--- src/rtl/goertzel_power_detector_if.sv ---
// Handshake and result bundle between the detector and its Goertzel/receiver neighbours.
// Carries peak_o only when PEAK_TRACK_EN is defined.
interface goertzel_power_detector_if #(
   parameter int DW = 16
);
   logic            enable_i;
   logic [2*DW-1:0] power_i;
   logic            done_i;
   logic [2*DW-1:0] thresh_on_i;
   logic [2*DW-1:0] thresh_off_i;
   logic            start_o;
   logic [2*DW-1:0] avg_o;
   logic            avg_valid_o;
   logic            detect_o;
`ifdef PEAK_TRACK_EN
   logic [2*DW-1:0] peak_o;
`endif

   modport master (
      output enable_i, power_i, done_i, thresh_on_i, thresh_off_i,
      input  start_o, avg_o, avg_valid_o, detect_o
`ifdef PEAK_TRACK_EN
      , input peak_o
`endif
   );

   modport slave (
      input  enable_i, power_i, done_i, thresh_on_i, thresh_off_i,
      output start_o, avg_o, avg_valid_o, detect_o
`ifdef PEAK_TRACK_EN
      , output peak_o
`endif
   );
endinterface

--- src/rtl/goertzel_power_detector.sv ---
// Sequences the Goertzel stage, averages the last 2^AVG_POW2 powers and raises a hysteretic detect flag.
// Optional build macro PEAK_TRACK_EN adds a running peak of the valid averages.
module goertzel_power_detector #(
   parameter int DW         = 16,
   parameter int AVG_POW2   = 2,
   parameter int HOLD_COUNT = 3
) (
   input logic                      clk,
   input logic                      rst,
   goertzel_power_detector_if.slave bus
);
   localparam int PW     = 2 * DW;
   localparam int SW     = PW + AVG_POW2;
   localparam int N      = 1 << AVG_POW2;
   localparam int FILL_W = AVG_POW2 + 1;
   localparam int HOLD_W = $clog2(HOLD_COUNT + 1);
   localparam logic [FILL_W-1:0] FILL_FULL = FILL_W'(N);
   localparam logic [HOLD_W-1:0] HOLD_MAX  = HOLD_W'(HOLD_COUNT);

   typedef enum logic [2:0] {IDLE, START, WAIT, UPDATE, COMPARE} state_t;

   state_t                state;
   logic [PW-1:0]         pwr_p0;
   logic [SW-1:0]         sum_p1;
   logic [PW-1:0]         ring [N];
   logic [AVG_POW2-1:0]   wr_ptr;
   logic [FILL_W-1:0]     fill;
   logic [HOLD_W-1:0]     hold;
   logic [HOLD_W-1:0]     hold_inc;
   logic [PW-1:0]         avg_now;
   logic [PW-1:0]         avg_r;
   logic                  avg_valid_r;
   logic                  detect_r;
`ifdef PEAK_TRACK_EN
   logic [PW-1:0]         peak_r;
`endif

   // The sum holds exactly N values of PW bits, so the shifted result always fits PW bits.
   function automatic logic [PW-1:0] avg_of(input logic [SW-1:0] s);
      return PW'(s >> AVG_POW2);
   endfunction

   assign avg_now  = avg_of(sum_p1);
   assign hold_inc = (hold == HOLD_MAX) ? hold : hold + HOLD_W'(1);

   always_ff @(posedge clk or posedge rst) begin
      if (rst) begin
         state       <= IDLE;
         pwr_p0      <= '0;
         sum_p1      <= '0;
         for (int i = 0; i < N; i++) ring[i] <= '0;
         wr_ptr      <= '0;
         fill        <= '0;
         hold        <= '0;
         avg_r       <= '0;
         avg_valid_r <= 1'b0;
         detect_r    <= 1'b0;
`ifdef PEAK_TRACK_EN
         peak_r      <= '0;
`endif
      end else begin
         unique case (state)
            IDLE: begin
               if (bus.enable_i) begin
                  sum_p1      <= '0;
                  for (int i = 0; i < N; i++) ring[i] <= '0;
                  wr_ptr      <= '0;
                  fill        <= '0;
                  hold        <= '0;
                  avg_valid_r <= 1'b0;
                  detect_r    <= 1'b0;
`ifdef PEAK_TRACK_EN
                  peak_r      <= '0;
`endif
                  state       <= START;
               end
            end
            START: state <= WAIT;
            // capture stage: power latched on done
            WAIT: begin
               if (bus.done_i) begin
                  pwr_p0 <= bus.power_i;
                  state  <= UPDATE;
               end
            end
            // accumulate stage: sum never underflows since it always equals the ring contents
            UPDATE: begin
               sum_p1       <= sum_p1 + SW'(pwr_p0) - SW'(ring[wr_ptr]);
               ring[wr_ptr] <= pwr_p0;
               wr_ptr       <= wr_ptr + AVG_POW2'(1);
               if (fill != FILL_FULL) fill <= fill + FILL_W'(1);
               state        <= COMPARE;
            end
            // decision stage: on-condition is checked first so it wins over release
            COMPARE: begin
               avg_r <= avg_now;
               if (fill == FILL_FULL) begin
                  avg_valid_r <= 1'b1;
                  if (avg_now > bus.thresh_on_i) begin
                     hold <= hold_inc;
                     if (hold_inc == HOLD_MAX) detect_r <= 1'b1;
                  end else begin
                     hold <= '0;
                     if (avg_now < bus.thresh_off_i) detect_r <= 1'b0;
                  end
`ifdef PEAK_TRACK_EN
                  if (avg_now > peak_r) peak_r <= avg_now;
`endif
               end
               state <= bus.enable_i ? START : IDLE;
            end
            default: state <= IDLE;
         endcase
      end
   end

   assign bus.start_o     = (state == START);
   assign bus.avg_o       = avg_r;
   assign bus.avg_valid_o = avg_valid_r;
   assign bus.detect_o    = detect_r;
`ifdef PEAK_TRACK_EN
   assign bus.peak_o      = peak_r;
`endif

endmodule
--- src/flat_wrapper.sv ---
// flat-port wrapper written by rule: the top's interface ports become plain ports
module goertzel_power_detector_flat 
#(
   parameter int DW         = 16,
   parameter int AVG_POW2   = 2,
   parameter int HOLD_COUNT = 3
)
  (clk, rst, bus_enable_i, bus_power_i, bus_done_i, bus_thresh_on_i, bus_thresh_off_i, bus_start_o, bus_avg_o, bus_avg_valid_o, bus_detect_o);
  goertzel_power_detector_if #(.DW(DW)) bus_i ();
  input logic clk;
  input logic rst;
  input wire logic [$bits(bus_i.enable_i)-1:0] bus_enable_i;
  input wire logic [$bits(bus_i.power_i)-1:0] bus_power_i;
  input wire logic [$bits(bus_i.done_i)-1:0] bus_done_i;
  input wire logic [$bits(bus_i.thresh_on_i)-1:0] bus_thresh_on_i;
  input wire logic [$bits(bus_i.thresh_off_i)-1:0] bus_thresh_off_i;
  output wire logic [$bits(bus_i.start_o)-1:0] bus_start_o;
  output wire logic [$bits(bus_i.avg_o)-1:0] bus_avg_o;
  output wire logic [$bits(bus_i.avg_valid_o)-1:0] bus_avg_valid_o;
  output wire logic [$bits(bus_i.detect_o)-1:0] bus_detect_o;
  assign bus_i.enable_i = bus_enable_i;
  assign bus_i.power_i = bus_power_i;
  assign bus_i.done_i = bus_done_i;
  assign bus_i.thresh_on_i = bus_thresh_on_i;
  assign bus_i.thresh_off_i = bus_thresh_off_i;
  assign bus_start_o = bus_i.start_o;
  assign bus_avg_o = bus_i.avg_o;
  assign bus_avg_valid_o = bus_i.avg_valid_o;
  assign bus_detect_o = bus_i.detect_o;
  goertzel_power_detector #(.DW(DW), .AVG_POW2(AVG_POW2), .HOLD_COUNT(HOLD_COUNT)) u_core (.clk(clk), .rst(rst), .bus(bus_i));
endmodule
--- config.mk ---
export PLATFORM = asap7
export DESIGN_NAME = goertzel_power_detector_flat
export DESIGN_NICKNAME = d
export VERILOG_FILES = /design/src/rtl/goertzel_power_detector_if.sv /design/src/rtl/goertzel_power_detector.sv /design/src/flat_wrapper.sv
export SDC_FILE = /design/constraint.sdc
export NUM_CORES = 1
export LEC_CHECK = 0
export BUFFER_PORTS_ARGS = -buffer_cell BUFx4_ASAP7_75t_R
export CORE_ASPECT_RATIO = 1.2
export CORE_MARGIN = 0.75
export CORE_UTILIZATION = 55
export CORNER = TC
export DETAILED_ROUTE_END_ITERATION = 12
export PLACE_DENSITY = 0.72
export SKIP_LAST_GASP = 1
export SYNTH_ARGS = -nofsm -noshare
export SYNTH_HDL_FRONTEND = slang
export SYNTH_SLANG_ARGS = --single-unit
export TNS_END_PERCENT = 20
--- constraint.sdc ---
# times in ps, capacitances in fF
create_clock -name clk -period 820 [get_ports clk]
set_clock_uncertainty 5 [all_clocks]
set_input_delay 123 -clock clk [delete_from_list [all_inputs] [get_ports clk]]
set_output_delay 123 -clock clk [all_outputs]
set_load 1 [all_outputs]
[Yosys cells after proc, flatten, opt, wreduce, memory -nomap -nowiden]
Index checks and enable logic that the tools add are counted.
Word-level totals
  register bits after elaboration: 238
  input bits: 100
  output and inout bits: 35
  word-level logic and storage cells: 78
Cells by class
  $add $sub $neg: 5
  $lt $le $gt $ge: 4
  equality and inequality tests: 14
  mux-type cells: 31
  bitwise logic cells: 1
  reductions and logical operators: 10
Operator list (count)
  $pmux 128 s2: 1
  $bwmux 128: 1
  $mux 128: 1
  $mux 32: 3
  $pmux 34 s2: 1
  $bmux 32 s2: 1
  $demux 32 s2: 1
  $add 34x32->34: 1
  $mux 34: 1
  $sub 34x32->34: 1
  $gt 32x32->1: 1
  $lt 32x32->1: 1
  $pmux 3 s5: 1
  $mux 3: 4
  $mux 2: 4
  $pmux 2 s2: 2
  $mux 1: 7
  $eq 3x2->1 const B: 2
  $eq 3x3->1 const B: 2
  $ne 3x3->1 const B: 2
  $pmux 3 s2: 1
  $reduce_and 2->1: 3
  $reduce_and 3->1: 2
  $reduce_and 5->1: 1
  other kinds (14): 20

[Depth between registers and ports, before layout]
Gate-level depths: netlist (run 1).
  depth after elaboration: 7
  gate-level depth with buffers: 20
  gate-level depth less buffers: 17

[Worst setup path after synthesis (run 1)]
No wires, ideal clock.
  path type: reg2reg
  from: reg u_core.wr_ptr[0]
  to: reg u_core.sum_p1[32]
  library setup time: 28.2 ps
  arrival time: 684.9 ps
  required time: 786.8 ps
  setup slack: 101.9 ps
  cell stages (with the launch flop): 21
  buffers on the path: 4
  clock period less this slack: 718.1 ps
  cell sequence: DFFASRHQNx1 > BUFx3 > BUFx2 > BUFx2 > BUFx2 > OA211x2 > AO21x1 > FAx1 > INVx1 > FAx1 > MAJx2 > MAJx2 > AO221x2 > AO221x1 > AO21x2 > AOI211x1 > OA21x2 > OAI21x1 > XNOR2x1 > OA21x2 > OAI21x1
On the way
  word-level cells in the longest chain between the ends: 6
RTL lines
  from (decl): RTL line goertzel_power_detector.sv:26  | logic [AVG_POW2-1:0] wr_ptr;
  from (signal assigned): RTL line goertzel_power_detector.sv:90  | wr_ptr <= wr_ptr + AVG_POW2'(1);
  $not 2->3 (not written as such): RTL line goertzel_power_detector.sv:88  | sum_p1 <= sum_p1 + SW'(pwr_p0) - SW'(ring[wr_ptr]);
  $bmux 32 s2: RTL line goertzel_power_detector.sv:88
  $mux 32 (not written as such) (2 in a row): RTL line goertzel_power_detector.sv:88
  $sub 34x32->34: RTL line goertzel_power_detector.sv:88
  $pmux 34 s2: RTL line goertzel_power_detector.sv:62  | unique case (state)
  to (signal assigned): RTL line goertzel_power_detector.sv:88
  to (decl): RTL line goertzel_power_detector.sv:24  | logic [SW-1:0] sum_p1;
No other way between the ends. The select of a mux whose other input is x is not followed.
A chain may end at the register's enable or synchronous reset.

[Final worst setup path (run 1)]
  from: reg u_core.wr_ptr[1]
  to: reg u_core.sum_p1[32]
The elaborated chain is that of the path after synthesis.

==> results of run 1 <==
## state kept, by name, indices dropped and copies added (netlist names)
signal / count
u_core.bus.avg_o: 32
u_core.bus.avg_valid_o: 1
u_core.bus.detect_o: 1
u_core.fill: 3
u_core.hold: 2
u_core.pwr_p0: 32
u_core.ring: 128
u_core.state: 3
u_core.sum_p1: 34
u_core.wr_ptr: 2
## per-stage QoR
step | util | setup WS, ps
3_3_place_gp | 0.6085 | 124.9
6_report | 0.6216 | 114.5
4_1_cts | 0.6216 | 113.3
3_5_place_dp | 0.6085 | 116.5
2_1_floorplan | - | 36.47
5_1_grt | 0.6216 | 83.77
## cell usage in the layout (no fill, tap or decap), types with 11 or more instances in the layout
| master | instances |
|---|---|
| OA21x2 | 88 |
| OA211x2 | 43 |
| AO21x1 | 101 |
| OR2x2 | 26 |
| AND2x2 | 79 |
| INVx1 | 125 |
| FAx1 | 32 |
| MAJx2 | 57 |
| XNOR2x2 | 51 |
| XOR2x2 | 37 |
| BUFx3 | 15 |
| OA22x2 | 11 |
| OAI22x1 | 160 |
| TIEHIx1 | 238 |
| DFFASRHQNx1 | 238 |
| NOR2x1 | 35 |
| NAND2x1 | 125 |
| BUFx4 | 134 |
| OR3x1 | 19 |
| BUFx16f | 12 |
| AND3x1 | 15 |
## metal layers
metal  routed length [microns]  share of wire  up-vias
M1                           -              -     5142
M2                        1671           0.38     8319
M3                        2186           0.50      934
M4                         472           0.11       77
M5                          71          0.016        0
M6                           0              0        0
M7                           0              0        -
## worst max path at each step
| stage | from | cells past startpoint | slack, ps | end |
|---|---|---|---|---|
| after floorplan | rst | 1 | 36 | u_core.bus.avg_o[0]$_DFFE_PP0P_ |
| after global placement | u_core.wr_ptr[1]$_DFFE_PP0P_ | 17 | 125 | u_core.sum_p1[32]$_DFFE_PP0P_ |
| after detailed placement | u_core.wr_ptr[1]$_DFFE_PP0P_ | 17 | 117 | u_core.sum_p1[32]$_DFFE_PP0P_ |
| after CTS | u_core.wr_ptr[1]$_DFFE_PP0P_ | 17 | 113 | u_core.sum_p1[32]$_DFFE_PP0P_ |
| after global routing | u_core.wr_ptr[1]$_DFFE_PP0P_ | 17 | 84 | u_core.sum_p1[32]$_DFFE_PP0P_ |
| final | u_core.wr_ptr[1]$_DFFE_PP0P_ | 17 | 115 | u_core.sum_p1[32]$_DFFE_PP0P_ |
## kinds of logic (layout without fill, tap and decap cells)
group	Yosys count	in the layout	share of synthesized area
buffers and inverters	250	304	0.06786
AND/OR/NAND/NOR	316	316	0.1298
adder cells (fa/ha/maj)	89	89	0.06483
AO/OA/AOI/OAI	448	448	0.2497
other	1	238	0.0002024
flip-flops	238	238	0.4174
XOR/XNOR	94	94	0.07016
## area by class of cell
class | count | area, sq um | area share
Multi-Input combinational cell | 947 | 111.2 | 0.4578
Sequential cell | 238 | 90.22 | 0.3715
Timing Repair Buffer | 153 | 15.63 | 0.06435
Tie cell | 238 | 10.41 | 0.04286
Inverter | 127 | 5.628 | 0.02317
Tap cell | 160 | 4.666 | 0.01921
Clock buffer | 17 | 4.520 | 0.01861
Clock inverter | 7 | 0.6124 | 0.002521
==> impl_metrics.yaml, run 1 <==
clock_tree:
  htreeDepth: 1
  clockBufferDepth: 3
  clk_latency_ps: 83
  postCtsSetupBuffers: 0
  cts-buffers-inserted: 14
  ctsResizeCount: 0
  holdBufCountCts: 0
  cts-root-buf: "BUFx8"
  clk_pin_slew_ps: 18
  cts_tree: "done"
  clkSinkCount: 238
critical_path:
  path_buf_inv: 2
  cp.arrival_ps: 761
  cpPeakStageDelay_ps: 97
  critPathSlowestCell: "FAx1"
  r2r_start: "u_core.wr_ptr[1]$_DFFE_PP0P_"
  ff2ff_path_depth: 17
  rr_endpoint: "u_core.sum_p1[32]$_DFFE_PP0P_"
  crit_path_end_kind: "register"
  path_cells: "INVx3 -> OA211x2 -> AO21x1 -> FAx1 -> INVx1 -> FAx1 -> MAJx2 -> MAJx2 -> AO221x2 -> AO221x1 -> AO21x2 -> AOI211x1 -> OA21x2 -> OAI21x1 -> XNOR2x1 -> OA21x2 -> OAI21x1"
  r2r_slack_ps: 115
  worstSetupStartpointType: "register"
  crit_type: "register to register"
  cp_max_fo: 34
  critPathTopFamily: "compound AO/OA/AOI/OAI gates"
  crit_required_ps: 875
cells_and_area:
  final_nets: 1851
  fillers: 2086
  area_delta_synth_final_pct: 12.38
  n_antenna_cell: 0
  final_cell_area_sq_um: 242.9
  fin_cells: 1887
  drive_gt1_frac: 0.3329
grt:
  grt_start_max_net_pins: 103
  m3_usage: 0.2399
  grt_first_pass_wirelength_microns: 6863
  grt_pass1_vias: 12870
  use_m4: 0.01971
  grtUsageTotal: 0.1165
  gr-max-usage-layer: "M2"
  use_m2: 0.2952
  grt_overflow_total: 0
placed_design:
  io_buffers: 134
  dp_cells: 1863
  gp_congestion: 0.5754
  dpl.hpwl_microns: 3085
  place_area_sq_um: 237.8
timing:
  tightestPinTransition_ps: 277.1
  whs_ps: 51.27
  final-setup-viol-count: 0
  fmax_mhz: 1418
  final_hold_viol_count: 0
  setup_tns_ps: 0
  rsz0062_at_grt: "false"
  period_minus_slack_ps: 705.5
  drv_slew: 0
  slew_headroom: 0.1339
  final.period_utilization: 0.8603
floorplanning:
  row_count: 80
  io_pins: 135
  die_w_microns: 19.60
  dieArea_sq_um: 454.9
  core_area_sq_um: 390.7
  fp.dieH_microns: 23.22
  initial_core_util: 0.5531
synth:
  synth_area_leaders: "DFFASRHQNx1 42%, OAI22x1 11%, NAND2x1 5.1%"
  ys_seq_area_frac: 0.4174
  synthCells: 1436
  synth_top_area_frac: 0.4174
  ys_ff_latch: 238
  synth_area_sq_um: 216.1
  yosys_warnings: 1
  synthFlopType: "DFFASRHQNx1"
  synthTopCellsByCount: "238 x DFFASRHQNx1, 160 x OAI22x1, 126 x INVx1"
  synth_area_per_cell_sq_um: 0.1505
  synth_most_common_cell: "DFFASRHQNx1"
  ys_types: 39
  synth_top_cell_by_area: "DFFASRHQNx1"
  synthArstFlopShare: 1.000
detailed_routing:
  dr_total_vias: 14470
  routedWlPerCell_microns: 2.333
  drtAntennaViolNets: 0
  vias_per_cell: 7.669
  drt_wl_total_microns: 4402
  drt_pass1_iterations: 6
  drt_iter0_markers: 282
  post-route-drc-count: 0
worst_hold_path:
  hold_depth: 1
  hold_end: "u_core.ring[124]$_DFFE_PP0P_"
  min_from: "u_core.ring[124]$_DFFE_PP0P_"
  min_path_type: "register to register"
flow_run:
  cap_violations: 0
outcome:
  status: "completed"
Power of run 1 is not shown: default switching activity piles up to over one toggle a cycle in this logic, so the estimate is an artifact.
==> run 2: changes to the inputs <==
--- a/config.mk
+++ b/config.mk
@@ -11,7 +11,8 @@
 export CORE_UTILIZATION = 55
 export CORNER = TC
 export DETAILED_ROUTE_END_ITERATION = 12
-export PLACE_DENSITY = 0.72
+export PLACE_DENSITY = 0.81
+export RECOVER_POWER = 25
 export SKIP_LAST_GASP = 1
 export SYNTH_ARGS = -nofsm -noshare
 export SYNTH_HDL_FRONTEND = slang
==> impl_metrics.yaml, run 2 (same netlist as run 1, synthesis figures left out) <==
outcome:
  status: "complete, but fails checks"
  violations: "max-capacitance violations, max-slew violations"
grt:
  grt_start_max_net_pins: 127
  grt_pass1_vias: 13090
  grt_first_pass_wirelength_microns: 6853
  grt_overflow_total: 0
  grtUsageTotal: 0.1153
flow_run:
  cap_violations: 1
floorplanning:
  row_count: 80
  core_area_sq_um: 390.7
  die_w_microns: 19.60
  initial_core_util: 0.5531
  fp.dieH_microns: 23.22
  io_pins: 135
  dieArea_sq_um: 454.9
clock_tree:
  postCtsSetupBuffers: 0
  clkSinkCount: 238
  cts-root-buf: "BUFx8"
  holdBufCountCts: 0
  clockBufferDepth: 3
  clk_latency_ps: 85
  clk_pin_slew_ps: 21
  cts_tree: "done"
  htreeDepth: 1
  ctsResizeCount: 0
  cts-buffers-inserted: 14
cells_and_area:
  drive_gt1_frac: 0.3312
  largest_reg_flops: 128
  reg_top3: "u_core.ring (128), u_core.sum_p1 (34)"
  area_delta_synth_final_pct: 12.21
  top_register: "u_core.ring"
  n_antenna_cell: 0
  final_cell_mix: "238 x DFFASRHQNx1, 238 x TIEHIx1, 160 x OAI22x1"
  final_nets: 1849
timing:
  tightestPinTransition_ps: 542.7
  drv_slew: 243
  final-setup-viol-count: 0
  rsz0062_at_grt: "false"
  final.period_utilization: 0.9082
  fmax_mhz: 1343
  final_hold_viol_count: 0
  setup_tns_ps: 0
  slew_headroom: -0.6959
  whs_ps: 51.71
  period_minus_slack_ps: 744.7
critical_path:
  critPathSlowestCell: "FAx1"
  path_cells: "BUFx10 -> OA211x2 -> AO21x1 -> FAx1 -> MAJx2 -> MAJx2 -> AO221x2 -> AO221x1 -> AO21x2 -> AOI211x1 -> OA21x2 -> OAI21x1 -> XNOR2x1 -> OA21x2 -> OAI21x1"
  cp_max_fo: 126
  crit_path_end_kind: "register"
  crit_required_ps: 871
  worstSetupStartpointType: "register"
  cpPeakStageDelay_ps: 103
  cp.arrival_ps: 796
  crit_type: "register to register"
detailed_routing:
  wl_m2_microns: 1494
  drt_iter0_markers: 343
  dr_total_vias: 14370
  drt_wl_total_microns: 4320
  wl_m3_microns: 2264
  drt_pass1_iterations: 4
  vias_per_cell: 7.627
  wl_m4_microns: 474
  routedWlPerCell_microns: 2.293
  post-route-drc-count: 0
  drtAntennaViolNets: 0
placed_design:
  dpl.hpwl_microns: 3095
  gp_congestion: 0.5885
  io_buffers: 134
worst_hold_path:
  min_path_type: "register to register"
run 2: metal layers:
| metal | global-route usage | part of all wire | up-vias |
|---|---|---|---|
| M4 | 0.02117 | 0.11 | 85 |
| M2 | 0.2715 | 0.35 | 8179 |
| M7 | 0 | 0 | - |
| M3 | 0.2507 | 0.52 | 967 |
| M5 | 0.01933 | 0.020 | 0 |
| M1 | - | - | 5138 |
| M6 | 0 | 0 | 0 |
run 2: worst paths after layout:
kind	cells past startpoint	slack, ps	end	from
worst max-delay path	15	75	u_core.sum_p1[32]$_DFFE_PP0P_	u_core.wr_ptr[0]$_DFFE_PP0P_
worst min-delay path	1	52	u_core.ring[28]$_DFFE_PP0P_	u_core.ring[28]$_DFFE_PP0P_
worst max register to register	15	75	u_core.sum_p1[32]$_DFFE_PP0P_	u_core.wr_ptr[0]$_DFFE_PP0P_
worst min register to register	1	52	u_core.ring[28]$_DFFE_PP0P_	u_core.ring[28]$_DFFE_PP0P_
max in group asynchronous	3	342	u_core.ring[38]$_DFFE_PP0P_	rst
min in group asynchronous	2	127	u_core.bus.avg_o[19]$_DFFE_PP0P_	rst
run 2: area by class of cell:
| type | count | area [sq um] |
|---|---|---|
| clock buffers | 17 | 4.622 |
| fillers | 1933 | 148.2 |
| repair buffers | 151 | 15.31 |
| clock inverters | 6 | 0.5103 |
| well taps | 160 | 4.666 |
| tie cells | 238 | 10.41 |
| inverters | 127 | 5.584 |
| multi-input cells | 947 | 111.2 |
| flip-flops and latches | 238 | 90.22 |
run 2: worst max-delay path, delay by kind of cell, from the launching register on:
family | cells | cell delay, ps
compound gates | 10 | 321
fa+ha+maj | 3 | 187
flops | 1 | 86
buf+inv | 1 | 59
xor+xnor | 1 | 26
run 2: metrics by stage:
stage | utilization | instance area, sq um | cells | setup WS, ps
2_1_floorplan | - | 226.5 | 1673 | 36.47
3_3_place_gp | 0.6080 | 237.6 | 1861 | 107.7
3_5_place_dp | 0.6080 | 237.6 | 1861 | 97.56
4_1_cts | 0.6212 | 242.7 | 1884 | 90.98
5_1_grt | 0.6207 | 242.5 | 1884 | 62.03
6_report | 0.6207 | 242.5 | 1884 | 75.29
Power of run 2 is left out for the same reason.
==> run 3: changes to the inputs <==
--- a/config.mk
+++ b/config.mk
@@ -5,14 +5,15 @@
 export SDC_FILE = /design/constraint.sdc
 export NUM_CORES = 1
 export LEC_CHECK = 0
-export BUFFER_PORTS_ARGS = -buffer_cell BUFx4_ASAP7_75t_R
+export BUFFER_PORTS_ARGS = -buffer_cell BUFx2_ASAP7_75t_R
 export CORE_ASPECT_RATIO = 1.2
 export CORE_MARGIN = 0.75
 export CORE_UTILIZATION = 55
 export CORNER = TC
 export DETAILED_ROUTE_END_ITERATION = 12
-export PLACE_DENSITY = 0.81
+export PLACE_DENSITY = 0.87
 export RECOVER_POWER = 25
+export REMOVE_ABC_BUFFERS = 1
 export SKIP_LAST_GASP = 1
 export SYNTH_ARGS = -nofsm -noshare
 export SYNTH_HDL_FRONTEND = slang
==> impl_metrics.yaml, run 3 (same netlist as run 1, synthesis figures left out) <==
clock_tree:
  htreeDepth: 1
  clk_latency_ps: 81
  cts_tree: "done"
  cts-root-buf: "BUFx8"
  clockBufferDepth: 3
  clkSinkCount: 238
  postCtsSetupBuffers: 0
  clk_pin_slew_ps: 17
  cts-buffers-inserted: 13
  ctsResizeCount: 0
  holdBufCountCts: 0
cells_and_area:
  reg_top3: "u_core.ring (128), u_core.sum_p1 (34)"
  final_nets: 1849
  final_cell_area_sq_um: 238.8
  n_antenna_cell: 0
  largest_reg_flops: 128
  drive_gt1_frac: 0.3304
  area_delta_synth_final_pct: 10.50
  final_cell_mix: "238 x DFFASRHQNx1, 238 x TIEHIx1, 160 x OAI22x1"
  multi_input_area_sq_um: 111.2
  top_register: "u_core.ring"
  register_area_sq_um: 90.22
  fillers: 1805
worst_hold_path:
  min_path_type: "register to register"
  min_from: "u_core.ring[113]$_DFFE_PP0P_"
critical_path:
  worstSetupStartpointType: "register"
  crit_required_ps: 871
  r2r_start: "u_core.wr_ptr[0]$_DFFE_PP0P_"
  cp.arrival_ps: 776
  crit_type: "register to register"
  cp_max_fo: 128
  crit_path_end_kind: "register"
  crit_start: "u_core.wr_ptr[0]$_DFFE_PP0P_"
grt:
  grt_start_max_net_pins: 129
  grt_first_pass_wirelength_microns: 6651
  grt_pass1_vias: 13080
  grtUsageTotal: 0.1106
  grt_overflow_total: 0
floorplanning:
  io_pins: 135
  core_area_sq_um: 390.7
  row_count: 80
  fp.dieH_microns: 23.22
  die_w_microns: 19.60
  initial_core_util: 0.5531
  dieArea_sq_um: 454.9
timing:
  rsz0062_at_grt: "false"
  fmax_mhz: 1379
  final-setup-viol-count: 0
  tightestPinTransition_ps: 445.9
  slew_headroom: -0.3935
  setup_tns_ps: 0
  final.period_utilization: 0.8842
  period_minus_slack_ps: 725.0
  drv_slew: 100
  final_hold_viol_count: 0
detailed_routing:
  drt_pass1_iterations: 4
  drtAntennaViolNets: 0
  dr_total_vias: 14480
  post-route-drc-count: 0
  drt_wl_total_microns: 4204
  vias_per_cell: 7.692
  routedWlPerCell_microns: 2.234
  drt_iter0_markers: 346
flow_run:
  cap_violations: 0
outcome:
  status: "complete, but fails checks"
  violations: "max-slew violations"
placed_design:
  gp_congestion: 0.5969
  dpl.hpwl_microns: 3066
  place_area_sq_um: 233.6
  io_buffers: 134
-- run 3: cell count changes in the layout (fill, tap and decap cells not counted), sizes merged --
cell	change
BUF	+4
INV	-6
-- run 3: worst max-delay path, stage by stage (launching register included) --
cell and delay [ps]:
DFFASRHQNx1 78, BUFx10 67, NAND2x1 16, OA211x2 40, AO21x1 27, FAx1 107
MAJx2 53, MAJx2 32, AO221x2 43, AO221x1 39, AO21x2 34, AOI211x1 26
OA21x2 34, OAI21x1 13, XNOR2x1 25, OA21x2 29, OAI21x1 12
-- run 3: worst paths after layout --
kind                                                  to  slack [ps]  cells past startpoint
setup / recovery           u_core.sum_p1[32]$_DFFE_PP0P_          95                     16
hold / removal              u_core.ring[113]$_DFFE_PP0P_          52                      1
setup reg to reg           u_core.sum_p1[32]$_DFFE_PP0P_          95                     16
hold reg to reg             u_core.ring[113]$_DFFE_PP0P_          52                      1
max in group asynchronous    u_core.ring[43]$_DFFE_PP0P_         411                      3
min in group asynchronous    u_core.state[1]$_DFFE_PP0P_          97                      2
-- run 3: per-stage QoR --
stage	utilization	setup slack [ps]	hold WS (ps)	std cells
detailed placement	0.5979	104.0	52.39	1861
finish	0.6112	94.95	52.24	1882
CTS	0.6106	99.03	48.55	1881
floorplan	-	-250.8	50.13	1550
global route	0.6112	70.17	53.02	1882
global placement	0.5979	120.6	52.04	1861
-- run 3: area by class of cell --
class                           count  share of cell area
Multi-Input combinational cell    947              0.4656
Inverter                          127             0.02338
Sequential cell                   238              0.3778
Clock buffer                       20             0.02082
Tap cell                          160             0.01953
Tie cell                          238             0.04359
Timing Repair Buffer              152             0.04933
-- run 3: metal layers --
metal / track usage / part of all wire / up-vias / wire, microns
M4: 0.02082 / 0.12 / 93 / 523
M5: 0.01808 / 0.020 / 0 / 86
M6: 0 / 0 / 0 / 0
M2: 0.2627 / 0.34 / 8126 / 1413
M1: - / - / 5134 / -
M7: 0 / 0 / - / 0
M3: 0.2389 / 0.52 / 1124 / 2180
Power of run 3 is left out for the same reason.
